--- src/rtl/can_error_signaller.sv ---
// CAN error-signalling and fault-confinement engine: drives error flag/delimiter,
// maintains TEC/REC and tracks active/passive/bus-off including bus-off recovery.
module can_error_signaller #(
    parameter int unsigned FLAG_BITS  = 6,
    parameter int unsigned DELIM_BITS = 8,
    parameter int unsigned ECHO_MAX   = 14
) (
    input  logic       clk,
    input  logic       reset,
    input  logic       bit_tick,
    input  logic       sample_tick,
    input  logic       rx_bit,
    input  logic       rx_err,
    input  logic       tx_err,
    input  logic       rx_ok,
    input  logic       tx_ok,
    output logic       err_tx,
    output logic       busy,
    output logic [8:0] tec,
    output logic [7:0] rec,
    output logic [1:0] conf,
    output logic       irq_conf
);
    typedef enum logic [2:0] {IDLE, PEND, FLAG, ECHO, DELIM, BUSOFF} state_t;

    localparam logic [7:0] FLAG_LD   = 8'(FLAG_BITS);
    localparam logic [7:0] DELIM_LD  = 8'(DELIM_BITS - 1);
    localparam logic [7:0] ECHO_LAST = 8'(ECHO_MAX - 1);

    state_t     state;
    logic       src_tx;
    logic [7:0] bit_cnt;
    logic [7:0] delim_cnt;
    logic [7:0] echo_cnt;
    logic [3:0] bo_bits;
    logic [6:0] bo_seq;
    logic [8:0] tec_n;
    logic [7:0] rec_n;
    logic [1:0] conf_n;
    logic       err_accept;
    logic       penalty;
    logic       recover;

    function automatic logic [8:0] tec_add8(input logic [8:0] v);
        logic [9:0] s;
        s = {1'b0, v} + 10'd8;
        return s[9] ? 9'h1ff : s[8:0];
    endfunction

    function automatic logic [7:0] rec_add(input logic [7:0] v, input logic [7:0] d);
        logic [8:0] s;
        s = {1'b0, v} + {1'b0, d};
        return s[8] ? 8'hff : s[7:0];
    endfunction

    always_comb begin
        err_accept = (state == IDLE) && (rx_err || tx_err);
        penalty    = (state == ECHO) && sample_tick && !rx_bit && (echo_cnt == ECHO_LAST);
        recover    = (state == BUSOFF) && sample_tick && rx_bit &&
                     (bo_bits == 4'd10) && (bo_seq == 7'd127);
        tec_n      = tec;
        rec_n      = rec;
        // tec[8] covers the single cycle between reaching 256 and entering BUSOFF
        if (state == BUSOFF || tec[8]) begin
            if (recover) begin
                tec_n = '0;
                rec_n = '0;
            end
        end else if (err_accept) begin
            if (tx_err) tec_n = tec_add8(tec);
            else        rec_n = rec_add(rec, 8'd1);
        end else if (penalty) begin
            if (src_tx) tec_n = tec_add8(tec);
            else        rec_n = rec_add(rec, 8'd8);
        end else begin
            if (tx_ok && tec != '0) tec_n = tec - 9'd1;
            if (rx_ok) begin
                if (rec > 8'd127)    rec_n = 8'd119;
                else if (rec != '0)  rec_n = rec - 8'd1;
            end
        end
        if (tec[8])                conf_n = 2'b10;
        else if (tec[7] || rec[7]) conf_n = 2'b01;
        else                       conf_n = 2'b00;
    end

    always_ff @(posedge clk or posedge reset) begin
        if (reset) begin
            state     <= IDLE;
            src_tx    <= 1'b0;
            bit_cnt   <= '0;
            delim_cnt <= '0;
            echo_cnt  <= '0;
            bo_bits   <= '0;
            bo_seq    <= '0;
            tec       <= '0;
            rec       <= '0;
            conf      <= 2'b00;
            irq_conf  <= 1'b0;
            err_tx    <= 1'b1;
            busy      <= 1'b0;
        end else begin
            tec      <= tec_n;
            rec      <= rec_n;
            conf     <= conf_n;
            irq_conf <= (conf_n != conf);
            if (tec[8] && state != BUSOFF) begin
                state   <= BUSOFF;
                busy    <= 1'b1;
                err_tx  <= 1'b1;
                bo_bits <= '0;
                bo_seq  <= '0;
            end else begin
                case (state)
                    IDLE: begin
                        if (rx_err || tx_err) begin
                            state  <= PEND;
                            busy   <= 1'b1;
                            src_tx <= tx_err;
                        end
                    end
                    PEND: begin
                        if (bit_tick) begin
                            state   <= FLAG;
                            bit_cnt <= FLAG_LD;
                            err_tx  <= (conf != 2'b00);
                        end
                    end
                    FLAG: begin
                        err_tx <= (conf != 2'b00);
                        if (bit_tick) begin
                            if (bit_cnt <= 8'd1) begin
                                state    <= ECHO;
                                err_tx   <= 1'b1;
                                echo_cnt <= '0;
                            end else begin
                                bit_cnt <= bit_cnt - 8'd1;
                            end
                        end
                    end
                    ECHO: begin
                        err_tx <= 1'b1;
                        if (sample_tick) begin
                            if (rx_bit) begin
                                state     <= DELIM;
                                delim_cnt <= DELIM_LD;
                            end else if (echo_cnt == ECHO_LAST) begin
                                echo_cnt <= '0;
                            end else begin
                                echo_cnt <= echo_cnt + 8'd1;
                            end
                        end
                    end
                    DELIM: begin
                        err_tx <= 1'b1;
                        if (sample_tick) begin
                            if (!rx_bit) begin
                                state <= ECHO;
                            end else if (delim_cnt <= 8'd1) begin
                                state <= IDLE;
                                busy  <= 1'b0;
                            end else begin
                                delim_cnt <= delim_cnt - 8'd1;
                            end
                        end
                    end
                    BUSOFF: begin
                        err_tx <= 1'b1;
                        if (sample_tick) begin
                            if (!rx_bit) begin
                                bo_bits <= '0;
                            end else if (bo_bits == 4'd10) begin
                                bo_bits <= '0;
                                bo_seq  <= bo_seq + 7'd1;
                                if (bo_seq == 7'd127) begin
                                    state <= IDLE;
                                    busy  <= 1'b0;
                                end
                            end else begin
                                bo_bits <= bo_bits + 4'd1;
                            end
                        end
                    end
                    default: begin
                        state <= IDLE;
                        busy  <= 1'b0;
                    end
                endcase
            end
        end
    end
endmodule
--- config.mk ---
export PLATFORM = asap7
export DESIGN_NAME = can_error_signaller
export DESIGN_NICKNAME = d
export VERILOG_FILES = /design/src/rtl/can_error_signaller.sv
export SDC_FILE = /design/constraint.sdc
export NUM_CORES = 1
export LEC_CHECK = 0
export BUFFER_PORTS_ARGS = -buffer_cell BUFx2_ASAP7_75t_R
export CAP_MARGIN = 10
export CORE_ASPECT_RATIO = 0.6
export CORE_MARGIN = 2
export CORE_UTILIZATION = 30
export CORNER = TC
export DETAILED_ROUTE_END_ITERATION = 16
export SLEW_MARGIN = 10
export SYNTH_ARGS = -nofsm -noshare
export SYNTH_HDL_FRONTEND = slang
export SYNTH_SLANG_ARGS = --single-unit
--- constraint.sdc ---
# times in ps, capacitances in fF
create_clock -name clk -period 660 [get_ports clk]
set_input_delay 0 -clock clk [delete_from_list [all_inputs] [get_ports clk]]
set_output_delay 0 -clock clk [all_outputs]
set_load 2 [all_outputs]
==> results.ini, run 1 <==
[status]
status=completed

[synthesis]
yosysTopAreaCell=DFFASRHQNx1
avgSynthCellArea_um2=0.132
synth_seq_cells=61
synth-main-ff-cell=DFFASRHQNx1
async_flop_share_pct=100
synth_area_um2=62.7
netlist.area_leader.share_pct=36.9
synthDistinctLibCells=37
synth_cells=475
ys_seq_area_share_pct=36.9
synth_warnings=1
synth_top_cells_by_area=DFFASRHQNx1 37%, OA21x2 6.0%, AO21x1 6.0%

[worst_setup_path]
crit_family=compound AO/OA/AOI/OAI gates
slowest_stage=DFFASRHQNx1
crit_chain=INVx2 > AND4x1 > AOI21x1 > AO22x1 > AOI22x1 > AND3x1 > AO32x1
worstSetupPathType=reg -> reg
cp_max_fo=12
cp_num_buf_inv=1
cp.arrival_ps=474
worstRegToRegCells=7
worst_setup_path_end_kind=flip-flop
cp.required_ps=710
crit_path_max_incr_delay_ps=102
r2r_setup_slack_ps=236
critPathLaunchType=flip-flop
worstSetupPathDepth=7

[finish]
fillers=925
seqCellArea_um2=23.1
area_growth_pct=12.8
multiInputGateArea_um2=35.1
final_net_count=575
final_util_pct=35.2
final_cell_mix=61 x DFFASRHQNx1, 61 x TIEHIx1, 51 x INVx1
layout-drive-gt1-share_pct=29.9
diodes=0

[sta]
tightest_slew_ps=134
slew_viol_final=0
min_period_over_period_pct=64.3
setup_tns_ps=0
skew_ps=4.52
hold_violations=0
setup_viol=0
post-route-min-period_ps=424
max_freq_mhz=2360
slew_headroom_pct=58.2
rsz0062_at_grt=no

[clocking]
htree_levels=3
clk_path_buf_depth=2
cts_tree=built
clk_pin_slew_ps=23
cts_buffers=9
clkLatencyLatePin_ps=64
cts_root_buf=BUFx4
post-cts-setup-buffers=0
clock_sinks=61

[routing]
drc=0
firstDrtPassIters=4
postRouteAntennaNets=0
drt_wl_total_um=1410
viasPerCell=7.42
vias=4832
drtIter0Drc=152
wl_per_cell_um=2.16

[floorplanning]
dieArea_um2=344
start_util_pct=31.2
chipHeight_um=15.2
pin_count=31
coreArea_um2=201
fp-row-count=40
die_w_um=22.7

[global_route]
grt_max_degree=37
grt_util_all_layers_pct=4.95
grt_pass1_vias=4230
grt_pass1_wl_um=2190
gr-total-overflow=0

[placed_design]
place_hpwl_um=1050
io_buffers=30
place_congestion=0.568

[worst_hold_path]
whs_path_depth=5
hp-class=in -> reg

[pwr]
p_per_area_nw_per_um2=10600
leakage_nw=48.9
peakVddDrop_mv=2.63

[job]
maxCapViolCount=0

## final timing paths
path                                           end                   start
min                         bit_cnt[0]$_DFFE_PP0P_                bit_tick
max in group asynchronous  echo_cnt[4]$_DFFE_PP0P_                   reset
max reg2reg                     rec[0]$_DFFE_PP0P_    state[1]$_DFFE_PP0P_
max                             rec[0]$_DFFE_PP0P_    state[1]$_DFFE_PP0P_
min in group asynchronous       err_tx$_DFFE_PP1P_                   reset
min reg2reg                 bit_cnt[7]$_DFFE_PP0P_  bit_cnt[7]$_DFFE_PP0P_
## stage by stage
step	std cells	area (µm²)	power, W	hold slack, ps	worst slack [ps]
3_5_place_dp	622	67.8	0.000651	31.0	241
3_3_place_gp	622	67.8	0.000647	29.7	252
2_1_floorplan	535	65.3	0.000601	10.9	325
6_report	651	70.7	0.000747	4.22	236
5_1_grt	651	70.7	0.000778	5.04	220
4_1_cts	650	70.6	0.000747	1.06	241
## worst register-to-register path: stages, from the launching register on
cell,delay (ps)
DFFASRHQNx1,102
INVx2,39
AND4x1,64
AOI21x1,54
AO22x1,47
AOI22x1,36
AND3x1,39
AO32x1,28
## kinds of logic after synthesis
family | Yosys count | synth area share (%)
XOR/XNOR | 21 | 5.37
flip-flops | 61 | 36.9
AO/OA/AOI/OAI | 146 | 25.5
AND/OR/NAND/NOR | 169 | 25.1
buffers and inverters | 77 | 7.12
other | 1 | 0.0698
## flip-flops by register name, summed over array words and instances (netlist names)
name       cells
tec            9
bit_cnt        8
delim_cnt      8
echo_cnt       8
rec            8
bo_seq         7
bo_bits        4
state          3
conf           2
busy           1
err_tx         1
irq_conf       1
src_tx         1
## final cells by class
cell class / instances / area share, %
multi-input combinational: 336 / 49.6
tie: 61 / 3.77
sequential: 61 / 32.7
tap: 80 / 3.30
clock inverter: 2 / 0.206
timing repair buffer: 44 / 4.56
clock buffer: 14 / 2.58
inverter: 53 / 3.32
## synth_stat cells (all sizes together), types with 14 or more instances
library cell and n:
AND2 21, AND3 35, AO21 44, BUF 24, DFFASRHQN 61, INV 53, NAND2 35, NOR2 16
OA21 37, OAI21 17, OR3 20, OR4 14
## report_power, final
part           switching [W]  total (W)  internal (W)
Combinational       0.000213   0.000430      0.000217
Clock              0.0000409  0.0000929     0.0000520
Sequential         0.0000692   0.000224      0.000154
## metal layers
metal	vias up	track usage, %	share of wire, %	routed length (µm)
M7	-	0	0	0
M2	2678	12.5	43	599
M4	29	2.61	13	176
M6	0	0	0	0
M1	1797	-	-	-
M3	328	8.23	42	588
M5	0	1.05	3.1	43
## what timing repair did
| action | 4_1_cts | 5_1_grt |
|---|---|---|
| gates resized for setup | 0 | 0 |
| endpoints found under the hold margin | 33 | 1 |
| hold buffers | 12 | 1 |
(Power assumes the default switching activity.)
==> inputs of run 2 (changes only) <==
ABC_AREA = 1   (was unset)
clock period = 350 ps   (was 660 ps; I/O delays follow)
==> run 2 against run 1 <==
Wire length grew 13%. Register-to-register slack worse by 230 ps. Power increased by 120%. First-iteration DRC count shrank 20%. Setup slack worse by 230 ps. Synthesized area increased by 18%. Final cell count grew 25%. Clock-buffer cell count is the same. Worst hold slack got worse by 0.54 ps. Highest routed layer unchanged.
==> results.ini, run 2 <==
[sta]
tightest_slew_ps=106  ; was 134 ps
slew_headroom_pct=66.9  ; was 58.2%
rsz0062_at_grt=no  ; unchanged
hold_violations=0  ; unchanged
worst_slack_ps=7.22  ; was 236 ps
slew_viol_final=0  ; unchanged
post-route-min-period_ps=343  ; was 424 ps
skew_ps=4.78  ; was 4.52 ps
min_period_over_period_pct=97.9  ; was 64.3%
max_freq_mhz=2920  ; was 2360 MHz
setup_viol=0  ; unchanged

[finish]
layout-drive-gt1-share_pct=26.8  ; was 29.9%
final_cell_mix=76 x NAND2x1, 70 x OAI21x1, 69 x INVx1  ; was 61 x DFFASRHQNx1, 61 x TIEHIx1, 51 x INVx1
area_growth_pct=18.1  ; was 12.8%
multiInputGateArea_um2=45.4  ; was 35.1 µm²
final_area_um2=87.3  ; was 70.7 µm²
seqCellArea_um2=23.1  ; unchanged
regMostFlops=tec  ; unchanged
final_net_count=734  ; was 575
final_common_cell=NAND2x1
largest_reg_flops=9  ; unchanged
diodes=0  ; unchanged
fillers=1178  ; was 925

[pwr]
seqPwrFrac_pct=21.5  ; was 29.9%
p_sw_share_pct=48.8  ; was 43.3%
pwr-share-comb_pct=68.4  ; was 57.6%
leakage_nw=66.9  ; was 48.9 nW
p_per_area_nw_per_um2=18800  ; was 10,600 nW/µm²
clockPowerShare_pct=10.1  ; was 12.4%
p_switching_w=0.000802  ; was 0.000323 W
peakVddDrop_mv=3.90  ; was 2.63 mV
intPower_w=0.000842  ; was 0.000424 W

[synthesis]
async_flop_share_pct=100  ; unchanged
avgSynthCellArea_um2=0.128  ; was 0.132 µm²
synth_warnings=1  ; unchanged
synth_common_cells=76 x NAND2x1, 71 x INVx1, 70 x OAI21x1  ; was 61 x DFFASRHQNx1, 52 x INVx1, 43 x AO21x1
ys_seq_area_share_pct=31.3  ; was 36.9%
synth_most_common_cell=NAND2x1  ; was DFFASRHQNx1
yosysTopAreaCell=DFFASRHQNx1  ; unchanged
synth_area_um2=73.9  ; was 62.7 µm²
synthDistinctLibCells=35  ; was 37
netlist.area_leader.share_pct=31.3  ; was 36.9%
synth_top_cells_by_area=DFFASRHQNx1 31%, OAI21x1 11%, NAND2x1 9.0%  ; was DFFASRHQNx1 37%, OA21x2 6.0%, AO21x1 6.0%
synth-main-ff-cell=DFFASRHQNx1  ; unchanged
synth_cells=578  ; was 475
synth_seq_cells=61  ; unchanged

[status]
status=completed  ; unchanged

[routing]
drc=0  ; unchanged
route.m3.wl_um=646  ; was 588 µm
drtIter0Drc=121  ; was 152
m4_length_um=149  ; was 176 µm
drt_wl_total_um=1590  ; was 1410 µm
viasPerCell=6.79  ; was 7.42
postRouteAntennaNets=0  ; unchanged
wl_per_cell_um=1.95  ; was 2.16 µm
m2_length_um=765  ; was 599 µm
vias=5543  ; was 4,832
firstDrtPassIters=4  ; unchanged

[worst_hold_path]
hp-class=in -> async  ; was in -> reg

[placed_design]
preCtsSetupSlack_ps=-27.9  ; was 241 ps
place_congestion=0.564  ; was 0.568
place_area_um2=83.9  ; was 67.8 µm²
place_hpwl_um=1240  ; was 1050 µm
io_buffers=30  ; unchanged

[worst_setup_path]
slowest_stage=DFFASRHQNx1  ; unchanged
cp_max_fo=7  ; was 12
cp.arrival_ps=388  ; was 474 ps
cp.required_ps=396  ; was 710 ps
critPathLaunchType=flip-flop  ; unchanged
cp_num_buf_inv=3  ; was 1
path_common_cell=INVx3
worst_setup_path_end_kind=flip-flop  ; unchanged
crit_family=simple AND/OR/NAND/NOR gates  ; was compound AO/OA/AOI/OAI gates
crit_path_max_incr_delay_ps=86  ; was 102 ps
worstSetupPathType=reg -> reg  ; unchanged
crit_chain=INVx4 > AND3x2 > NOR2x2 > INVx3 > NAND2x1 > NOR3x2 > INVx3 > OR3x1 > AOI21x1  ; was INVx2 > AND4x1 > AOI21x1 > AO22x1 > AOI22x1 > AND3x1 > AO32x1

[floorplanning]
chipHeight_um=16.2  ; was 15.2 µm
fp-row-count=44  ; was 40
coreArea_um2=240  ; was 201 µm²
pin_count=31  ; unchanged
dieArea_um2=392  ; was 344 µm²
die_w_um=24.3  ; was 22.7 µm
start_util_pct=30.8  ; was 31.2%

[global_route]
grt_pass1_wl_um=2490  ; was 2190 µm
gr-total-overflow=0  ; unchanged
grt_pass1_vias=4694  ; was 4,230
grt_util_all_layers_pct=4.96  ; was 4.95%
grt_max_degree=40  ; was 37

[clocking]
clk_pin_slew_ps=22  ; was 23 ps
cts_root_buf=BUFx4  ; unchanged
clkLatencyLatePin_ps=64  ; about the same
cts_buffers=9  ; unchanged
clock_sinks=61  ; unchanged
cts_tree=built  ; unchanged
clk_path_buf_depth=2  ; unchanged
htree_levels=3  ; unchanged

[job]
maxCapViolCount=0  ; unchanged

run 2: cell count changes after synthesis, moves of 11 or more:
cell	delta
OA21x2	-24
NOR2x1	+33
NAND3x1	+24
OR4x1	-12
AND3x1	-11
NAND2x1	+41
INVx1	+19
OAI21x1	+53
AOI21x1	+23
run 2: path summary, 6_finish.rpt:
path	start	to	slack [ps]	cells past startpoint
setup / recovery	state[2]$_DFFE_PP0P_	bit_cnt[5]$_DFFE_PP0P_	7	9
hold / removal	reset	err_tx$_DFFE_PP1P_	4	6
setup reg to reg	state[2]$_DFFE_PP0P_	bit_cnt[5]$_DFFE_PP0P_	7	9
hold reg to reg	delim_cnt[7]$_DFFE_PP0P_	delim_cnt[7]$_DFFE_PP0P_	56	1
max in group asynchronous	reset	tec[5]$_DFFE_PP0P_	266	7
min in group clk	bit_tick	err_tx$_DFFE_PP1P_	8	6
run 2: kinds of logic (layout without fill, tap and decap cells):
group,after synthesis,after routing,share of synthesized area (%)
simple gates,238,239,33.2
other cells,1,61,0.0592
xor+xnor,21,21,4.56
flops,61,61,31.3
buf+inv,99,188,7.46
compound gates,158,158,23.5
run 2: worst reg2reg max path, stage delays in order, from the launching register on:
cell and delay, ps:
DFFASRHQNx1 86, INVx4 22, AND3x2 43, NOR2x2 27
INVx3 25, NAND2x1 24, NOR3x2 29, INVx3 21
OR3x1 34, AOI21x1 13
run 2: power groups by stage:
stage / Combinational [W] / Sequential [W] / Clock [W]
after floorplan: 0.000929 / 0.000348 / 0
after global placement: 0.00110 / 0.000362 / 0
after detailed placement: 0.00110 / 0.000361 / 0
after CTS: 0.00111 / 0.000354 / 0.000171
after global routing: 0.00119 / 0.000359 / 0.000178
final: 0.00112 / 0.000353 / 0.000167
run 2: layout make-up:
| class | instances | share of cell area (%) |
|---|---|---|
| clock buffer | 14 | 2.00 |
| inverter | 81 | 4.43 |
| multi-input combinational | 418 | 52.0 |
| sequential | 61 | 26.5 |
| tap | 88 | 2.94 |
| tie | 61 | 3.06 |
| timing repair buffer | 93 | 9.05 |
run 2: timing repair:
item	4_1_cts	5_1_grt
setup buffers	3	3
hold buffers	10	0
gates resized for setup	1	4
endpoints found under the hold margin	29	0
pin swaps	0	3
setup endpoints to repair	13	19
cloned	0	1
run 2: per-stage QoR:
stage               hold WS, ps  instances  setup TNS, ps  utilization, %  total power, W
finish                     3.68        816              0            36.4         0.00164
global placement           27.3        785           -113            35.0         0.00146
detailed placement         28.1        785           -157            35.0         0.00146
floorplan                  28.4        638              0               -         0.00128
CTS                        2.02        812              0            36.1         0.00164
global route              0.913        816              0            36.4         0.00172
run 2: metal layers:
layer / vias up / part of all wire, % / global-route usage [%]
M2: 3100 / 48 / 13.6
M1: 2124 / - / -
M4: 34 / 9.3 / 1.76
M3: 285 / 41 / 7.93
M7: - / 0 / 0
M6: 0 / 0 / 0
M5: 0 / 2.1 / 1.01
==> inputs of run 3 (changes only) <==
--- a/config.mk
+++ b/config.mk
@@ -14,4 +14,5 @@
 export CORNER = TC
 export DETAILED_ROUTE_END_ITERATION = 16
+export REMOVE_ABC_BUFFERS = 1
 export SLEW_MARGIN = 10
 export SYNTH_ARGS = -nofsm -noshare
==> constraint.sdc (replaced) <==
# times in ps, capacitances in fF
create_clock -name clk -period 350 [get_ports clk]
set_input_delay 0 -clock clk [delete_from_list [all_inputs] [get_ports clk]]
set_output_delay 0 -clock clk [all_outputs]
set_load 5 [all_outputs]
==> run 3 against run 2 <==
Final cell count down 2.1%. Utilization down 0.67 points. First-iteration DRC count up 23%.
==> results.ini, run 3 (synthesized netlist as in run 2, its figures left out) <==
[worst_setup_path]
cp.required_ps=394  ; was 396 ps
worstRegToRegCells=9  ; unchanged
rr_endpoint=rec[3]$_DFFE_PP0P_  ; was bit_cnt[5]$_DFFE_PP0P_
critPathLaunchType=flip-flop  ; unchanged
cp_max_fo=6  ; was 7
r2r_setup_slack_ps=9  ; was 7 ps
reg2reg_from=state[2]$_DFFE_PP0P_  ; unchanged
cp.arrival_ps=385  ; was 388 ps
worstSetupPathType=reg -> reg  ; unchanged
worst_setup_path_end_kind=flip-flop  ; unchanged

[finish]
final_net_count=715  ; was 734
fillers=1175  ; was 1,178
regMostFlops=tec  ; unchanged
final_common_cell=NAND2x1  ; unchanged
instances_no_fill=799  ; was 816
largest_reg_flops=9  ; unchanged
final_cell_mix=76 x NAND2x1, 70 x INVx1, 70 x OAI21x1  ; was 76 x NAND2x1, 70 x OAI21x1, 69 x INVx1
area_growth_pct=15.9  ; was 18.1%
diodes=0  ; unchanged
multiInputGateArea_um2=45.4  ; unchanged
layout-drive-gt1-share_pct=24.9  ; was 26.8%
seqCellArea_um2=23.1  ; unchanged

[routing]
viasPerCell=6.86  ; was 6.79
firstDrtPassIters=3  ; was 4
drc=0  ; unchanged
m2_length_um=785  ; was 765 µm
drt_wl_total_um=1580  ; was 1590 µm
vias=5480  ; was 5,543
wl_per_cell_um=1.98  ; was 1.95 µm
drtIter0Drc=149  ; was 121
postRouteAntennaNets=0  ; unchanged
route.m3.wl_um=651  ; was 646 µm
m4_length_um=120  ; was 149 µm

[sta]
tightest_slew_ps=176  ; was 106 ps
rsz0062_at_grt=yes  ; was no
slew_headroom_pct=44.9  ; was 66.9%
slew_viol_final=0  ; unchanged
hold_violations=0  ; unchanged
setup_tns_ps=0  ; unchanged
skew_ps=6.07  ; was 4.78 ps
min_period_over_period_pct=97.5  ; was 97.9%
max_freq_mhz=2930  ; was 2920 MHz
post-route-min-period_ps=341  ; was 343 ps
setup_viol=0  ; unchanged

[clocking]
cts_buffers=9  ; unchanged
clock_sinks=61  ; unchanged
cts_root_buf=BUFx4  ; unchanged
htree_levels=3  ; unchanged
clkLatencyLatePin_ps=66  ; was 64 ps
cts_tree=built  ; unchanged
clk_pin_slew_ps=21  ; was 22 ps
clk_path_buf_depth=2  ; unchanged

[floorplanning]
coreArea_um2=240  ; unchanged
dieArea_um2=392  ; unchanged
chipHeight_um=16.2  ; unchanged
die_w_um=24.3  ; unchanged
start_util_pct=30.8  ; unchanged
fp-row-count=44  ; unchanged
pin_count=31  ; unchanged

[status]
status=completed  ; unchanged

[pwr]
peakVddDrop_mv=3.75  ; was 3.90 mV
leakage_nw=63.4  ; was 66.9 nW
p_per_area_nw_per_um2=19500  ; was 18,800 nW/µm²

[global_route]
grt_max_degree=37  ; was 40
grt_util_all_layers_pct=4.86  ; was 4.96%
grt_pass1_vias=4653  ; was 4,694
gr-total-overflow=0  ; unchanged
grt_pass1_wl_um=2460  ; was 2490 µm

[placed_design]
place_congestion=0.535  ; was 0.564
io_buffers=30  ; unchanged
place_inst=768  ; was 785
place_hpwl_um=1220  ; was 1240 µm

[worst_hold_path]
whs_endpoint=echo_cnt[2]$_DFFE_PP0P_
hp-class=in -> reg  ; was in -> async
min_from=rx_bit
whs_path_depth=5

[job]
maxCapViolCount=0  ; unchanged

[run 3: stage by stage]
step / instance area (µm²) / worst slack (ps) / util [%] / hold WS (ps) / power, W
detailed placement: 82.3 / 0.811 / 34.3 / 44.5 / 0.00148
CTS: 84.7 / 0.320 / 35.3 / 0.434 / 0.00165
floorplan: 74.8 / -58.1 / - / 28.4 / 0.00128
global placement: 82.3 / 2.87 / 34.3 / 45.9 / 0.00148
finish: 85.7 / 8.88 / 35.7 / 3.42 / 0.00167
global route: 85.7 / -1.16 / 35.7 / 4.07 / 0.00175
[run 3: what timing repair did]
item                                    in CTS  in global routing
resized for setup                            0                  2
setup buffers                                0                  7
endpoints found under the setup margin       0                 26
hold buffers                                 7                  0
hold endpoints to repair                    43                  0
[run 3: power by group]
group	internal [W]	switching, W	total (W)	leakage, nW
Clock	0.0000938	0.0000783	0.000172	2.39
Combinational	0.000454	0.000680	0.00113	51.4
Sequential	0.000282	0.0000852	0.000367	9.61
Total	0.000829	0.000843	0.00167	63.4
[run 3: final cells by class]
type	count	area share [%]
inverters	81	4.48
multi-input cells	418	53.0
repair buffers	74	7.20
clock inverters	2	0.170
flip-flops and latches	61	27.0
tie cells	61	3.11
clock buffers	14	2.04
well taps	88	3.00
[run 3: how the worst max path moves through the flow]
stage	from	end	slack, ps	cells after the start
after detailed placement	state[2]$_DFFE_PP0P_	delim_cnt[4]$_DFFE_PP0P_	0.8	8
after global placement	state[1]$_DFFE_PP0P_	rec[7]$_DFFE_PP0P_	3	10
final	state[2]$_DFFE_PP0P_	rec[3]$_DFFE_PP0P_	9	9
after floorplan	state[2]$_DFFE_PP0P_	tec[7]$_DFFE_PP0P_	-58	9
after CTS	state[2]$_DFFE_PP0P_	delim_cnt[1]$_DFFE_PP0P_	0.3	8
after global routing	state[2]$_DFFE_PP0P_	rec[2]$_DFFE_PP0P_	-1	9
[run 3: critical path: stages (launching register included)]
cell and delay [ps]:
DFFASRHQNx1 81, BUFx3 33, OR3x1 40, NOR2x2 16, NAND2x2 18, NOR2x2 20, NAND2x2 18, NAND2x2 31
NAND2x1 38, OAI21x1 21
[run 3: layer usage]
metal	global-route usage [%]	share of wire, %	vias up
M5	0.776	1.6	0
M1	-	-	2089
M4	1.60	7.6	38
M3	7.77	41	256
M7	0	0	-
M2	13.7	50	3097
M6	0	0	0
